File: config.mk
export PLATFORM = asap7
export DESIGN_NAME = fetch_decode
export DESIGN_NICKNAME = d
export VERILOG_FILES = /design/src/rtl/i281_pkg.sv /design/src/rtl/instr_decoder.sv /design/src/rtl/fetch_decode.sv
export SDC_FILE = /design/constraint.sdc
export NUM_CORES = 1
export LEC_CHECK = 0
export BUFFER_PORTS_ARGS = -buffer_cell BUFx4_ASAP7_75t_R
export CAP_MARGIN = 20
export CORE_UTILIZATION = 45
export CORNER = BC
export DETAILED_ROUTE_END_ITERATION = 16
export PLACE_DENSITY = 0.76
export RECOVER_POWER = 100
export SYNTH_ARGS = -nofsm -noshare
export SYNTH_HDL_FRONTEND = slang
export SYNTH_SLANG_ARGS = --single-unit
File: constraint.sdc
# times in ps, capacitances in fF
create_clock -name clk -period 328 [get_ports clk]
set_clock_uncertainty 15 [all_clocks]
set_input_delay 65.6 -clock clk [delete_from_list [all_inputs] [get_ports clk]]
set_output_delay 65.6 -clock clk [all_outputs]
set_load 2 [all_outputs]
File: src/rtl/i281_pkg.sv
`default_nettype none
// ============================================================================
// Package     : i281_pkg
// Description : Shared i281 ISA constants: opcode nibbles, op_out bit
//               positions, flag-register bit positions and bus widths.
// Revision    : 1.0 - initial release
// ============================================================================
package i281_pkg;

  localparam int OP_W    = 27;   // {RX[1:0], RY[1:0], one-hot[22:0]}
  localparam int ONEHOT_W = 23;

  // Opcode nibbles, IR[15:12]
  localparam logic [3:0] OPC_NOOP   = 4'h0;
  localparam logic [3:0] OPC_INPUT  = 4'h1;
  localparam logic [3:0] OPC_MOVE   = 4'h2;
  localparam logic [3:0] OPC_LOADI  = 4'h3;
  localparam logic [3:0] OPC_ADD    = 4'h4;
  localparam logic [3:0] OPC_ADDI   = 4'h5;
  localparam logic [3:0] OPC_SUB    = 4'h6;
  localparam logic [3:0] OPC_SUBI   = 4'h7;
  localparam logic [3:0] OPC_LOAD   = 4'h8;
  localparam logic [3:0] OPC_LOADF  = 4'h9;
  localparam logic [3:0] OPC_STORE  = 4'hA;
  localparam logic [3:0] OPC_STOREF = 4'hB;
  localparam logic [3:0] OPC_SHIFT  = 4'hC;
  localparam logic [3:0] OPC_CMP    = 4'hD;
  localparam logic [3:0] OPC_JUMP   = 4'hE;
  localparam logic [3:0] OPC_BRANCH = 4'hF;

  // Bit positions inside op_out[22:0]
  localparam int NOOP_B    = 0;
  localparam int INPUTC_B  = 1;
  localparam int INPUTCF_B = 2;
  localparam int INPUTD_B  = 3;
  localparam int INPUTDF_B = 4;
  localparam int MOVE_B    = 5;
  localparam int LOADI_B   = 6;
  localparam int ADD_B     = 7;
  localparam int ADDI_B    = 8;
  localparam int SUB_B     = 9;
  localparam int SUBI_B    = 10;
  localparam int LOAD_B    = 11;
  localparam int LOADF_B   = 12;
  localparam int STORE_B   = 13;
  localparam int STOREF_B  = 14;
  localparam int SHIFTL_B  = 15;
  localparam int SHIFTR_B  = 16;
  localparam int CMP_B     = 17;
  localparam int JUMP_B    = 18;
  localparam int BRE_B     = 19;
  localparam int BRNE_B    = 20;
  localparam int BRG_B     = 21;
  localparam int BRGE_B    = 22;

  // Flag register bit positions
  localparam int FLAG_Z = 0;
  localparam int FLAG_N = 1;
  localparam int FLAG_O = 2;
  localparam int FLAG_C = 3;

  // JUMP -1: a program parks itself here when it is finished
  localparam logic [15:0] SELF_HALT_WORD = 16'hE0FF;

endpackage
`default_nettype wire

File: src/rtl/instr_decoder.sv
`default_nettype none
// ============================================================================
// Module      : instr_decoder
// Description : Combinational i281 instruction decoder. Produces the
//               RX/RY fields and a one-hot opcode bus; exactly one one-hot
//               bit is set for every input value.
// Ports       : ir_hi  [7:0]   in  - IR[15:8] (opcode, RX, RY); the
//                                    immediate byte is not needed here
//               op_out [26:0]  out - {RX, RY, one-hot opcode}
// Revision    : 1.0 - initial release
// ============================================================================
module instr_decoder
  import i281_pkg::*;
(
  input  logic [7:0]      ir_hi,
  output logic [OP_W-1:0] op_out
);

  logic [3:0] w_opc;
  logic [1:0] w_rx;
  logic [1:0] w_ry;

  assign w_opc = ir_hi[7:4];
  assign w_rx  = ir_hi[3:2];
  assign w_ry  = ir_hi[1:0];

  always_comb begin
    op_out        = '0;
    op_out[26:25] = w_rx;
    op_out[24:23] = w_ry;
    case (w_opc)
      OPC_NOOP:   op_out[NOOP_B]   = 1'b1;
      // INPUT family is sub-decoded by the RY field
      OPC_INPUT: begin
        case (w_ry)
          2'b00:   op_out[INPUTC_B]  = 1'b1;
          2'b01:   op_out[INPUTCF_B] = 1'b1;
          2'b10:   op_out[INPUTD_B]  = 1'b1;
          default: op_out[INPUTDF_B] = 1'b1;
        endcase
      end
      OPC_MOVE:   op_out[MOVE_B]   = 1'b1;
      OPC_LOADI:  op_out[LOADI_B]  = 1'b1;
      OPC_ADD:    op_out[ADD_B]    = 1'b1;
      OPC_ADDI:   op_out[ADDI_B]   = 1'b1;
      OPC_SUB:    op_out[SUB_B]    = 1'b1;
      OPC_SUBI:   op_out[SUBI_B]   = 1'b1;
      OPC_LOAD:   op_out[LOAD_B]   = 1'b1;
      OPC_LOADF:  op_out[LOADF_B]  = 1'b1;
      OPC_STORE:  op_out[STORE_B]  = 1'b1;
      OPC_STOREF: op_out[STOREF_B] = 1'b1;
      // Shift direction lives in RY[0]; RY[1] is don't-care
      OPC_SHIFT: begin
        if (w_ry[0]) op_out[SHIFTR_B] = 1'b1;
        else         op_out[SHIFTL_B] = 1'b1;
      end
      OPC_CMP:    op_out[CMP_B]    = 1'b1;
      OPC_JUMP:   op_out[JUMP_B]   = 1'b1;
      default: begin
        case (w_ry)
          2'b00:   op_out[BRE_B]  = 1'b1;
          2'b01:   op_out[BRNE_B] = 1'b1;
          2'b10:   op_out[BRG_B]  = 1'b1;
          default: op_out[BRGE_B] = 1'b1;
        endcase
      end
    endcase
  end

endmodule
`default_nettype wire

File: src/rtl/fetch_decode.sv
`default_nettype none
// ============================================================================
// Module      : fetch_decode
// Description : i281 instruction register, decoder, flag register and
//               run/step/halt control. cpu_en gates every architectural
//               register in the datapath.
// Ports       : clk       in  - system clock, rising edge
//               reset     in  - asynchronous, active-high
//               instr_in  in  - code-memory word at current PC
//               run_req   in  - level, 1 = free-run
//               step_req  in  - level, rising edge = execute one instruction
//               halt_req  in  - level, forces HALT (highest priority)
//               flag_we   in  - flag register write enable
//               flag_d    in  - ALU flags {C,O,N,Z}
//               op_out    out - {RX, RY, one-hot opcode}
//               imm_out   out - IR[7:0]
//               flag_out  out - flag register
//               cpu_en    out - datapath enable this cycle
//               halted    out - control FSM is in HALT
// Revision    : 1.0 - initial release
// ============================================================================
module fetch_decode
  import i281_pkg::*;
(
  input  logic            clk,
  input  logic            reset,
  input  logic [15:0]     instr_in,
  input  logic            run_req,
  input  logic            step_req,
  input  logic            halt_req,
  input  logic            flag_we,
  input  logic [3:0]      flag_d,
  output logic [OP_W-1:0] op_out,
  output logic [7:0]      imm_out,
  output logic [3:0]      flag_out,
  output logic            cpu_en,
  output logic            halted
);

  localparam logic [1:0] S_HALT = 2'd0;
  localparam logic [1:0] S_RUN  = 2'd1;
  localparam logic [1:0] S_STEP = 2'd2;

  logic [1:0]  r_state;
  logic [1:0]  w_next_state;
  logic [15:0] r_ir;
  logic [3:0]  r_flags;
  logic        r_step_q;
  logic        w_step_edge;
  logic        w_self_halt;

  // r_step_q follows step_req every cycle, so an edge seen while running or
  // stepping is simply consumed and never replayed once back in HALT.
  assign w_step_edge = step_req & ~r_step_q;
  assign w_self_halt = (r_ir == SELF_HALT_WORD);

  // State register
  always_ff @(posedge clk or posedge reset) begin
    if (reset) r_state <= S_HALT;
    else       r_state <= w_next_state;
  end

  // Next-state logic
  always_comb begin
    w_next_state = r_state;
    if (halt_req) begin
      w_next_state = S_HALT;
    end else begin
      case (r_state)
        S_HALT: begin
          if (run_req)          w_next_state = S_RUN;
          else if (w_step_edge) w_next_state = S_STEP;
        end
        S_RUN: begin
          if (!run_req || w_self_halt) w_next_state = S_HALT;
        end
        default: w_next_state = S_HALT;  // STEP lasts exactly one cycle
      endcase
    end
  end

  // Output logic (Moore)
  always_comb begin
    cpu_en = 1'b0;
    halted = 1'b0;
    case (r_state)
      S_RUN, S_STEP: cpu_en = 1'b1;
      default:       halted = 1'b1;
    endcase
  end

  // Architectural registers: only advance when the datapath is enabled
  always_ff @(posedge clk or posedge reset) begin
    if (reset) begin
      r_ir     <= 16'h0000;
      r_flags  <= 4'h0;
      r_step_q <= 1'b0;
    end else begin
      r_step_q <= step_req;
      if (cpu_en) begin
        r_ir <= instr_in;
        if (flag_we) r_flags <= flag_d;
      end
    end
  end

  instr_decoder u_decoder (
    .ir_hi  (r_ir[15:8]),
    .op_out (op_out)
  );

  assign imm_out  = r_ir[7:0];
  assign flag_out = r_flags;

endmodule
`default_nettype wire

==> flow_summary.yaml, run 1 <==
power:
  irDropWorstVdd_mv: 3.38
  p_sw_w: 0.000115
  comb_power_share_pct: 41.2
  clkPwrFrac_pct: 15.8
  powerDensity_nw_per_um2: 11700
  pwr-share-seq_pct: 43.0
  p_sw_share_pct: 36.9
  p_int_w: 0.000197
  leakage_nw: 13.3
cts:
  htreeDepth: 1
  cts_setup_buffers: 0
  cts_tree: "built"
  worstSkewPairLatency_ps: 36
  cts_resized: 0
  root_buffer: "BUFx2"
  cts_buffers: 3
  path_clk_slew_ps: 31
  cts_sinks: 23
  hold_buffers: 0
  clockBufferDepth: 2
routing:
  vias: 1524
  routed_wirelength_um: 419
  wl_m4_um: 58
  viasPerCell: 5.73
  drtAntennaViolNets: 0
  wl_m3_um: 192
  drtIter0Drc: 48
  remaining_drc_errors: 0
  dr.pass1.iters: 2
  wl_per_cell_um: 1.58
  wl_m2_um: 134
flow_run:
  drv_cap: 0
timing:
  min_period_over_period_pct: 87.1
  worstMarginPinSlew_ps: 140
  min_period_ps: 286
  fmax_ghz: 3.50
  relSlewSlack_pct: 56.3
  rsz0062_at_grt: "no"
  finalSetupTns_ps: 0
  maxSlewViolCount: 0
  hold_violations: 0
  setup_viol: 0
cells_and_area:
  drive_above_1_share_pct: 38.6
  area_growth_pct: 39.4
  fillCellCount: 228
  stdcell_count: 266
  layout_common_cells: "66 x BUFx4, 25 x INVx1, 23 x DFFASRHQNx1, 23 x TIEHIx1, 19 x NOR2x1"
  final_nets: 247
  final_common_cell: "BUFx4"
  insertedDiodeCount: 0
critical_path:
  setup.worst_path.end: "op_out[2]"
  required_ps: 247
  crit_path_end_kind: "output port"
  r2r_start: "r_state[0]"
  startpoint_type: "flip-flop"
  reg2regPathDepth: 4
  crit_type: "flip-flop to output port"
  crit_fanout: 11
  critical_path.startpoint: "r_ir[12]"
  rrSetupSlack_ps: 100
  r2r_end: "flag_out[2]"
  worstPathArrival_ps: 205
place:
  place_inst: 262
  gp_congestion: 0.515
  io_buffers: 66
  hpwl_um: 343
synthesis:
  syn-instance-count: 148
  post_synth_num_cell_types: 21
  synth_area_per_cell_sq_um: 0.129
  synth_seq_cells: 23
  yosysSeqAreaShare_pct: 45.5
  synth_area_sq_um: 19.2
  synth_area_leader_cell: "DFFASRHQNx1"
  synth_top_cell_area_share_pct: 45.5
  yosys-top-cells-area: "DFFASRHQNx1 46%, NOR2x1 8.7%, AND3x1 6.8%"
  yosys_warnings: 1
grt:
  grt_usage_pct: 7.34
  grt_pass1_vias: 1517
  grt_start_max_net_pins: 30
  grt_overflow: 0
  grt_pass1_wl_um: 664
die:
  start_util_pct: 47.6
  die_area_sq_um: 72.7
  rows: 23
  pin_count: 67
  core_sq_um: 40.2
  die_h_um: 8.52
  fp.dieW_um: 8.52
min_path:
  min_path_type: "primary input to flip-flop"
status:
  outcome: "finished clean"
## synthesized netlist by cell type, drive strengths merged
cell	n
DFFASRHQN	23
AND4	11
INV	25
AND2	1
OA31	1
NAND2	1
TIEHI	1
BUF	21
AO21	20
NOR2	19
AND3	15
XOR2	1
OR3	1
OA21	4
OR4	4
## worst max-delay path, stage by stage, from the launching register on
cell and delay (ps):
DFFASRHQNx1 70, INVx1 27, AND4x1 32, AND3x1 19, BUFx4 19
## kinds of logic (layout without fill, tap and decap cells)
family	Yosys count	count (layout)	share of synthesized area (%)
AND/OR/NAND/NOR	52	52	24.9
buffers and inverters	46	96	15.4
AO/OA/AOI/OAI	25	25	13.0
flip-flops	23	23	45.5
other	1	23	0.228
XOR/XNOR	1	1	0.913
## stage by stage
stage	hold slack [ps]	utilization, %	cell area [sq um]	worst slack [ps]	power [W]
after global placement	22.9	65.7	26.4	91.2	0.000264
after CTS	13.7	66.4	26.7	42.7	0.000315
after global routing	11.7	66.4	26.7	35.6	0.000324
final	14.8	66.4	26.7	42.4	0.000313
after floorplan	22.0	-	20.1	130	0.000226
after detailed placement	23.5	65.7	26.4	87.4	0.000267
## power groups by stage
stage / Sequential (W) / Clock, W / Combinational [W]
finish: 0.000135 / 0.0000493 / 0.000129
global route: 0.000136 / 0.0000534 / 0.000134
CTS: 0.000135 / 0.0000506 / 0.000130
detailed placement: 0.000137 / 0 / 0.000130
global placement: 0.000136 / 0 / 0.000128
floorplan: 0.000124 / 0 / 0.000102
## how the worst min path moves through the flow
stage,slack [ps],depth (start not counted),end,from
after floorplan,22,1,r_state[1],r_step_q
after global placement,23,1,r_state[1],r_step_q
after detailed placement,24,1,r_state[1],r_step_q
after CTS,14,1,r_step_q,step_req
after global routing,12,1,r_step_q,step_req
final,15,1,r_step_q,step_req
## final cells by class
cell class                 count  area (sq um)  area share (%)
timing repair buffer          67          6.81            25.5
tap                           46          1.34            5.02
clock inverter                 1        0.0875           0.328
tie                           23          1.01            3.77
clock buffer                   3         0.219           0.819
multi-input combinational     78          7.44            27.8
sequential                    23          8.72            32.6
inverter                      25          1.09            4.09
## per-layer routing
metal / GRT usage (%) / share of wire [%] / vias up
M7: 0 / 0 / -
M6: 0 / 0 / 0
M5: 3.41 / 7.9 / 0
M4: 4.02 / 14 / 40
M3: 14.3 / 46 / 112
M2: 14.5 / 32 / 784
M1: - / - / 588
## sequential cells by signal, indices dropped and copies added, names as in the netlist
register / count
r_step_q: 1
r_state: 2
flag_out: 4
r_ir: 16
Power figures use the tool's default switching activity.
==> run 2: changes to the inputs <==
==> constraint.sdc (replaced) <==
# times in ps, capacitances in fF
create_clock -name clk -period 290 [get_ports clk]
set_clock_uncertainty 15 [all_clocks]
set_input_delay 58 -clock clk [delete_from_list [all_inputs] [get_ports clk]]
set_output_delay 58 -clock clk [all_outputs]
set_load 2 [all_outputs]
==> flow_summary.yaml, run 2 (synthesis results as in run 1) <==
routing:
  viasPerCell: 5.75
  dr.pass1.iters: 2
  routed_wirelength_um: 424
  vias: 1529
  wl_per_cell_um: 1.59
  drtAntennaViolNets: 0
  drtIter0Drc: 27
  remaining_drc_errors: 0
critical_path:
  r2r_start: "r_state[0]"
  critical_path.startpoint: "r_ir[12]"
  rrSetupSlack_ps: 62
  required_ps: 217
  crit_fanout: 11
  worstPathArrival_ps: 208
  reg2regPathDepth: 4
  crit_path_end_kind: "output port"
  r2r_end: "flag_out[2]"
  startpoint_type: "flip-flop"
  crit_type: "flip-flop to output port"
timing:
  min_period_ps: 281
  relSlewSlack_pct: 57.5
  hold_violations: 0
  min_period_over_period_pct: 96.8
  worstMarginPinSlew_ps: 136
  maxSlewViolCount: 0
  setup_viol: 0
  rsz0062_at_grt: "no"
  fmax_ghz: 3.56
  finalSetupTns_ps: 0
grt:
  grt_overflow: 0
  top_usage_layer: "M3"
  grt_start_max_net_pins: 30
  grt_usage_pct: 7.46
  grt_pass1_wl_um: 678
  grt_util_m2_pct: 14.4
  grtUsagem3_pct: 14.6
  m4_usage_pct: 4.20
  grt_pass1_vias: 1573
cells_and_area:
  area_growth_pct: 39.4
  insertedDiodeCount: 0
  final_common_cell: "BUFx4"
  layout_common_cells: "66 x BUFx4, 25 x INVx1, 23 x DFFASRHQNx1, 23 x TIEHIx1, 19 x NOR2x1"
  final_nets: 247
  top_register: "r_ir"
  drive_above_1_share_pct: 38.6
  largest_reg_flops: 16
  fillCellCount: 221
cts:
  path_clk_slew_ps: 31
  cts_setup_buffers: 0
  clockBufferDepth: 2
  cts_tree: "built"
  cts_sinks: 23
  worstSkewPairLatency_ps: 37
  cts_buffers: 3
  hold_buffers: 0
  root_buffer: "BUFx2"
  cts_resized: 0
  htreeDepth: 1
die:
  fp.dieW_um: 8.52
  rows: 23
  die_area_sq_um: 72.7
  pin_count: 67
  start_util_pct: 47.6
  die_h_um: 8.52
  core_sq_um: 40.2
power:
  totalPowerFinal_w: 0.000354
  leakage_nw: 13.3
  irDropWorstVdd_mv: 3.64
  powerDensity_nw_per_um2: 13300
min_path:
  min_path_cells: 1
  hp-start: "step_req"
  min_path_type: "primary input to flip-flop"
  worstHoldEndpoint: "r_step_q"
place:
  gp_congestion: 0.515
  hpwl_um: 347
  io_buffers: 66
status:
  outcome: "finished clean"
flow_run:
  drv_cap: 0
run 2: how the worst max path moves through the flow:
stage / endpoint / slack [ps] / depth (start not counted)
finish: op_out[2] / 9 / 4
global route: op_out[2] / 4 / 4
CTS: op_out[2] / 12 / 4
detailed placement: op_out[2] / 56 / 4
global placement: op_out[1] / 61 / 4
floorplan: op_out[19] / 100 / 4
run 2: final cells by class:
class | count | area (sq um) | share of cell area (%)
Clock inverter | 1 | 0.0875 | 0.328
Inverter | 25 | 1.09 | 4.09
Tie cell | 23 | 1.01 | 3.77
Timing Repair Buffer | 67 | 6.81 | 25.5
Sequential cell | 23 | 8.72 | 32.6
Clock buffer | 3 | 0.219 | 0.819
Tap cell | 46 | 1.34 | 5.02
Multi-Input combinational cell | 78 | 7.44 | 27.8
run 2: critical path, cell delays in order (launching register included):
cell	delay, ps
DFFASRHQNx1	71
INVx1	28
AND4x1	33
AND3x1	19
BUFx4	19
run 2: power by group:
| group | switching, W | internal, W | total [W] |
|---|---|---|---|
| registers | 0.0000293 | 0.000123 | 0.000152 |
| logic | 0.0000623 | 0.0000836 | 0.000146 |
| clock network | 0.0000392 | 0.0000166 | 0.0000558 |
| total | 0.000131 | 0.000223 | 0.000354 |
run 2: metal layers:
metal	share of wire (%)	wire length, um
M2	31	133
M3	46	193
M4	15	62
M5	8.3	35
M6	0	0
M7	0	0
run 2: per-stage QoR:
stage	hold slack [ps]	instance area [sq um]	instances	utilization, %	worst slack [ps]
4_1_cts	6.03	26.7	266	66.4	11.7
6_report	6.97	26.7	266	66.4	9.17
2_1_floorplan	22.0	20.1	170	-	99.7
3_3_place_gp	22.9	26.4	262	65.7	60.8
3_5_place_dp	23.5	26.4	262	65.7	56.2
5_1_grt	3.82	26.7	266	66.4	3.90
==> run 3: changes to the inputs <==
==> constraint.sdc (replaced) <==
# times in ps, capacitances in fF
create_clock -name clk -period 290 [get_ports clk]
set_clock_uncertainty 15 [all_clocks]
set_input_delay 29 -clock clk [delete_from_list [all_inputs] [get_ports clk]]
set_output_delay 29 -clock clk [all_outputs]
set_load 2 [all_outputs]
==> flow_summary.yaml, run 3 (synthesis results as in run 1) <==
cells_and_area:
  fin_util_pct: 70.5
  fillCellCount: 217
  top_register: "r_ir"
  area_growth_pct: 48.2
  layout_common_cells: "66 x BUFx4, 27 x BUFx2, 25 x INVx1"
  final_nets: 270
  final_common_cell: "BUFx4"
  largest_reg_flops: 16
  insertedDiodeCount: 0
  drive_above_1_share_pct: 44.4
place:
  dp_slack_ps: 84.6
  gp_congestion: 0.522
  io_buffers: 66
  hpwl_um: 348
routing:
  drtIter0Drc: 53
  wl_m4_um: 55
  wl_per_cell_um: 1.52
  wl_m2_um: 140
  dr.pass1.iters: 4
  wl_m3_um: 217
  drtAntennaViolNets: 0
  viasPerCell: 5.63
  routed_wirelength_um: 438
  vias: 1627
  remaining_drc_errors: 0
critical_path:
  worstPathArrival_ps: 209
  critPathBufInv: 2
  required_ps: 246
  startpoint_type: "flip-flop"
  crit_family: "flip-flops"
  critPathSlowestCell: "DFFASRHQNx1"
  crit_path_end_kind: "output port"
  rrSetupSlack_ps: 79
  crit_type: "flip-flop to output port"
  worstPathCellList: "INVx1 > AND4x1 > AND3x1 > BUFx4"
  cpPeakStageDelay_ps: 71
  crit_fanout: 11
grt:
  grt_overflow: 0
  grt_pass1_wl_um: 694
  grt_start_max_net_pins: 24
  grt_usage_pct: 7.66
  grt_pass1_vias: 1561
power:
  powerDensity_nw_per_um2: 12700
  leakage_nw: 14.3
  irDropWorstVdd_mv: 4.22
cts:
  worstSkewPairLatency_ps: 37
  root_buffer: "BUFx2"
  path_clk_slew_ps: 31
  cts_buffers: 3
  htreeDepth: 1
  clockBufferDepth: 2
  cts_sinks: 23
  cts_tree: "built"
  cts_setup_buffers: 0
  cts_resized: 0
timing:
  fmax_ghz: 3.95
  hold_violations: 0
  maxSlewViolCount: 0
  min_period_over_period_pct: 87.2
  relSlewSlack_pct: 55.2
  worstMarginPinSlew_ps: 144
  fin_ws_ps: 37.0
  finalSetupTns_ps: 0
  hold_ws_ps: 4.20
  min_period_ps: 253
  setup_viol: 0
  rsz0062_at_grt: "no"
min_path:
  min_path_type: "primary input to flip-flop"
die:
  fp.dieW_um: 8.52
  core_sq_um: 40.2
  die_area_sq_um: 72.7
  rows: 23
  die_h_um: 8.52
  start_util_pct: 47.6
  pin_count: 67
status:
  outcome: "finished clean"
flow_run:
  drv_cap: 0
[run 3: cell types whose count changed in the layout (fill, tap and decap cells not counted), sizes merged]
cell	previous run	this run
BUF	70	93
[run 3: timing repair]
| action | 4_1_cts | 5_1_grt |
|---|---|---|
| endpoints found under the setup margin | 0 | 0 |
| endpoints found under the hold margin | 21 | 0 |
| hold buffers | 22 | 0 |
[run 3: worst paths after layout]
kind / depth (start not counted) / end / start
max: 4 / op_out[1] / r_ir[12]
min: 3 / r_ir[12] / instr_in[12]
max reg2reg: 3 / r_ir[13] / r_state[1]
min reg2reg: 1 / r_state[1] / r_step_q
max in group asynchronous: 2 / r_step_q / reset
min in group asynchronous: 2 / flag_out[2] / reset
[run 3: worst reg2reg max path: cells and delay by family, from the launching register on]
family                    cells  stage delay (ps)
DFF                           1               55
AOI/OAI and AO/OA             1               23
xor gates and xnor gates      1               61
buffers and inverters         1               46
[run 3: final cells by class]
type | instances | area (sq um) | share of cell area, %
Timing Repair Buffer | 90 | 8.49 | 29.9
Sequential cell | 23 | 8.72 | 30.7
Tap cell | 46 | 1.34 | 4.73
Clock buffer | 3 | 0.219 | 0.770
Inverter | 25 | 1.09 | 3.85
Tie cell | 23 | 1.01 | 3.54
Multi-Input combinational cell | 78 | 7.44 | 26.2
Clock inverter | 1 | 0.0875 | 0.308
[run 3: per-layer routing]
layer | share of wire, % | GRT usage, %
M2 | 32 | 15.3
M3 | 50 | 15.7
M4 | 13 | 4.37
M5 | 5.5 | 2.05
M6 | 0 | 0
M7 | 0 | 0
[run 3: stage by stage]
stage / cells / cell area, sq um / power, W
3_5_place_dp: 263 / 26.5 / 0.000302
3_3_place_gp: 263 / 26.5 / 0.000300
4_1_cts: 289 / 28.4 / 0.000362
5_1_grt: 289 / 28.4 / 0.000372
6_report: 289 / 28.4 / 0.000361
2_1_floorplan: 170 / 20.1 / 0.000256
[run 3: report_power, final]
part	internal, W	switching [W]
combinational	0.0000888	0.0000641
sequential	0.000123	0.0000294
clock	0.0000166	0.0000389
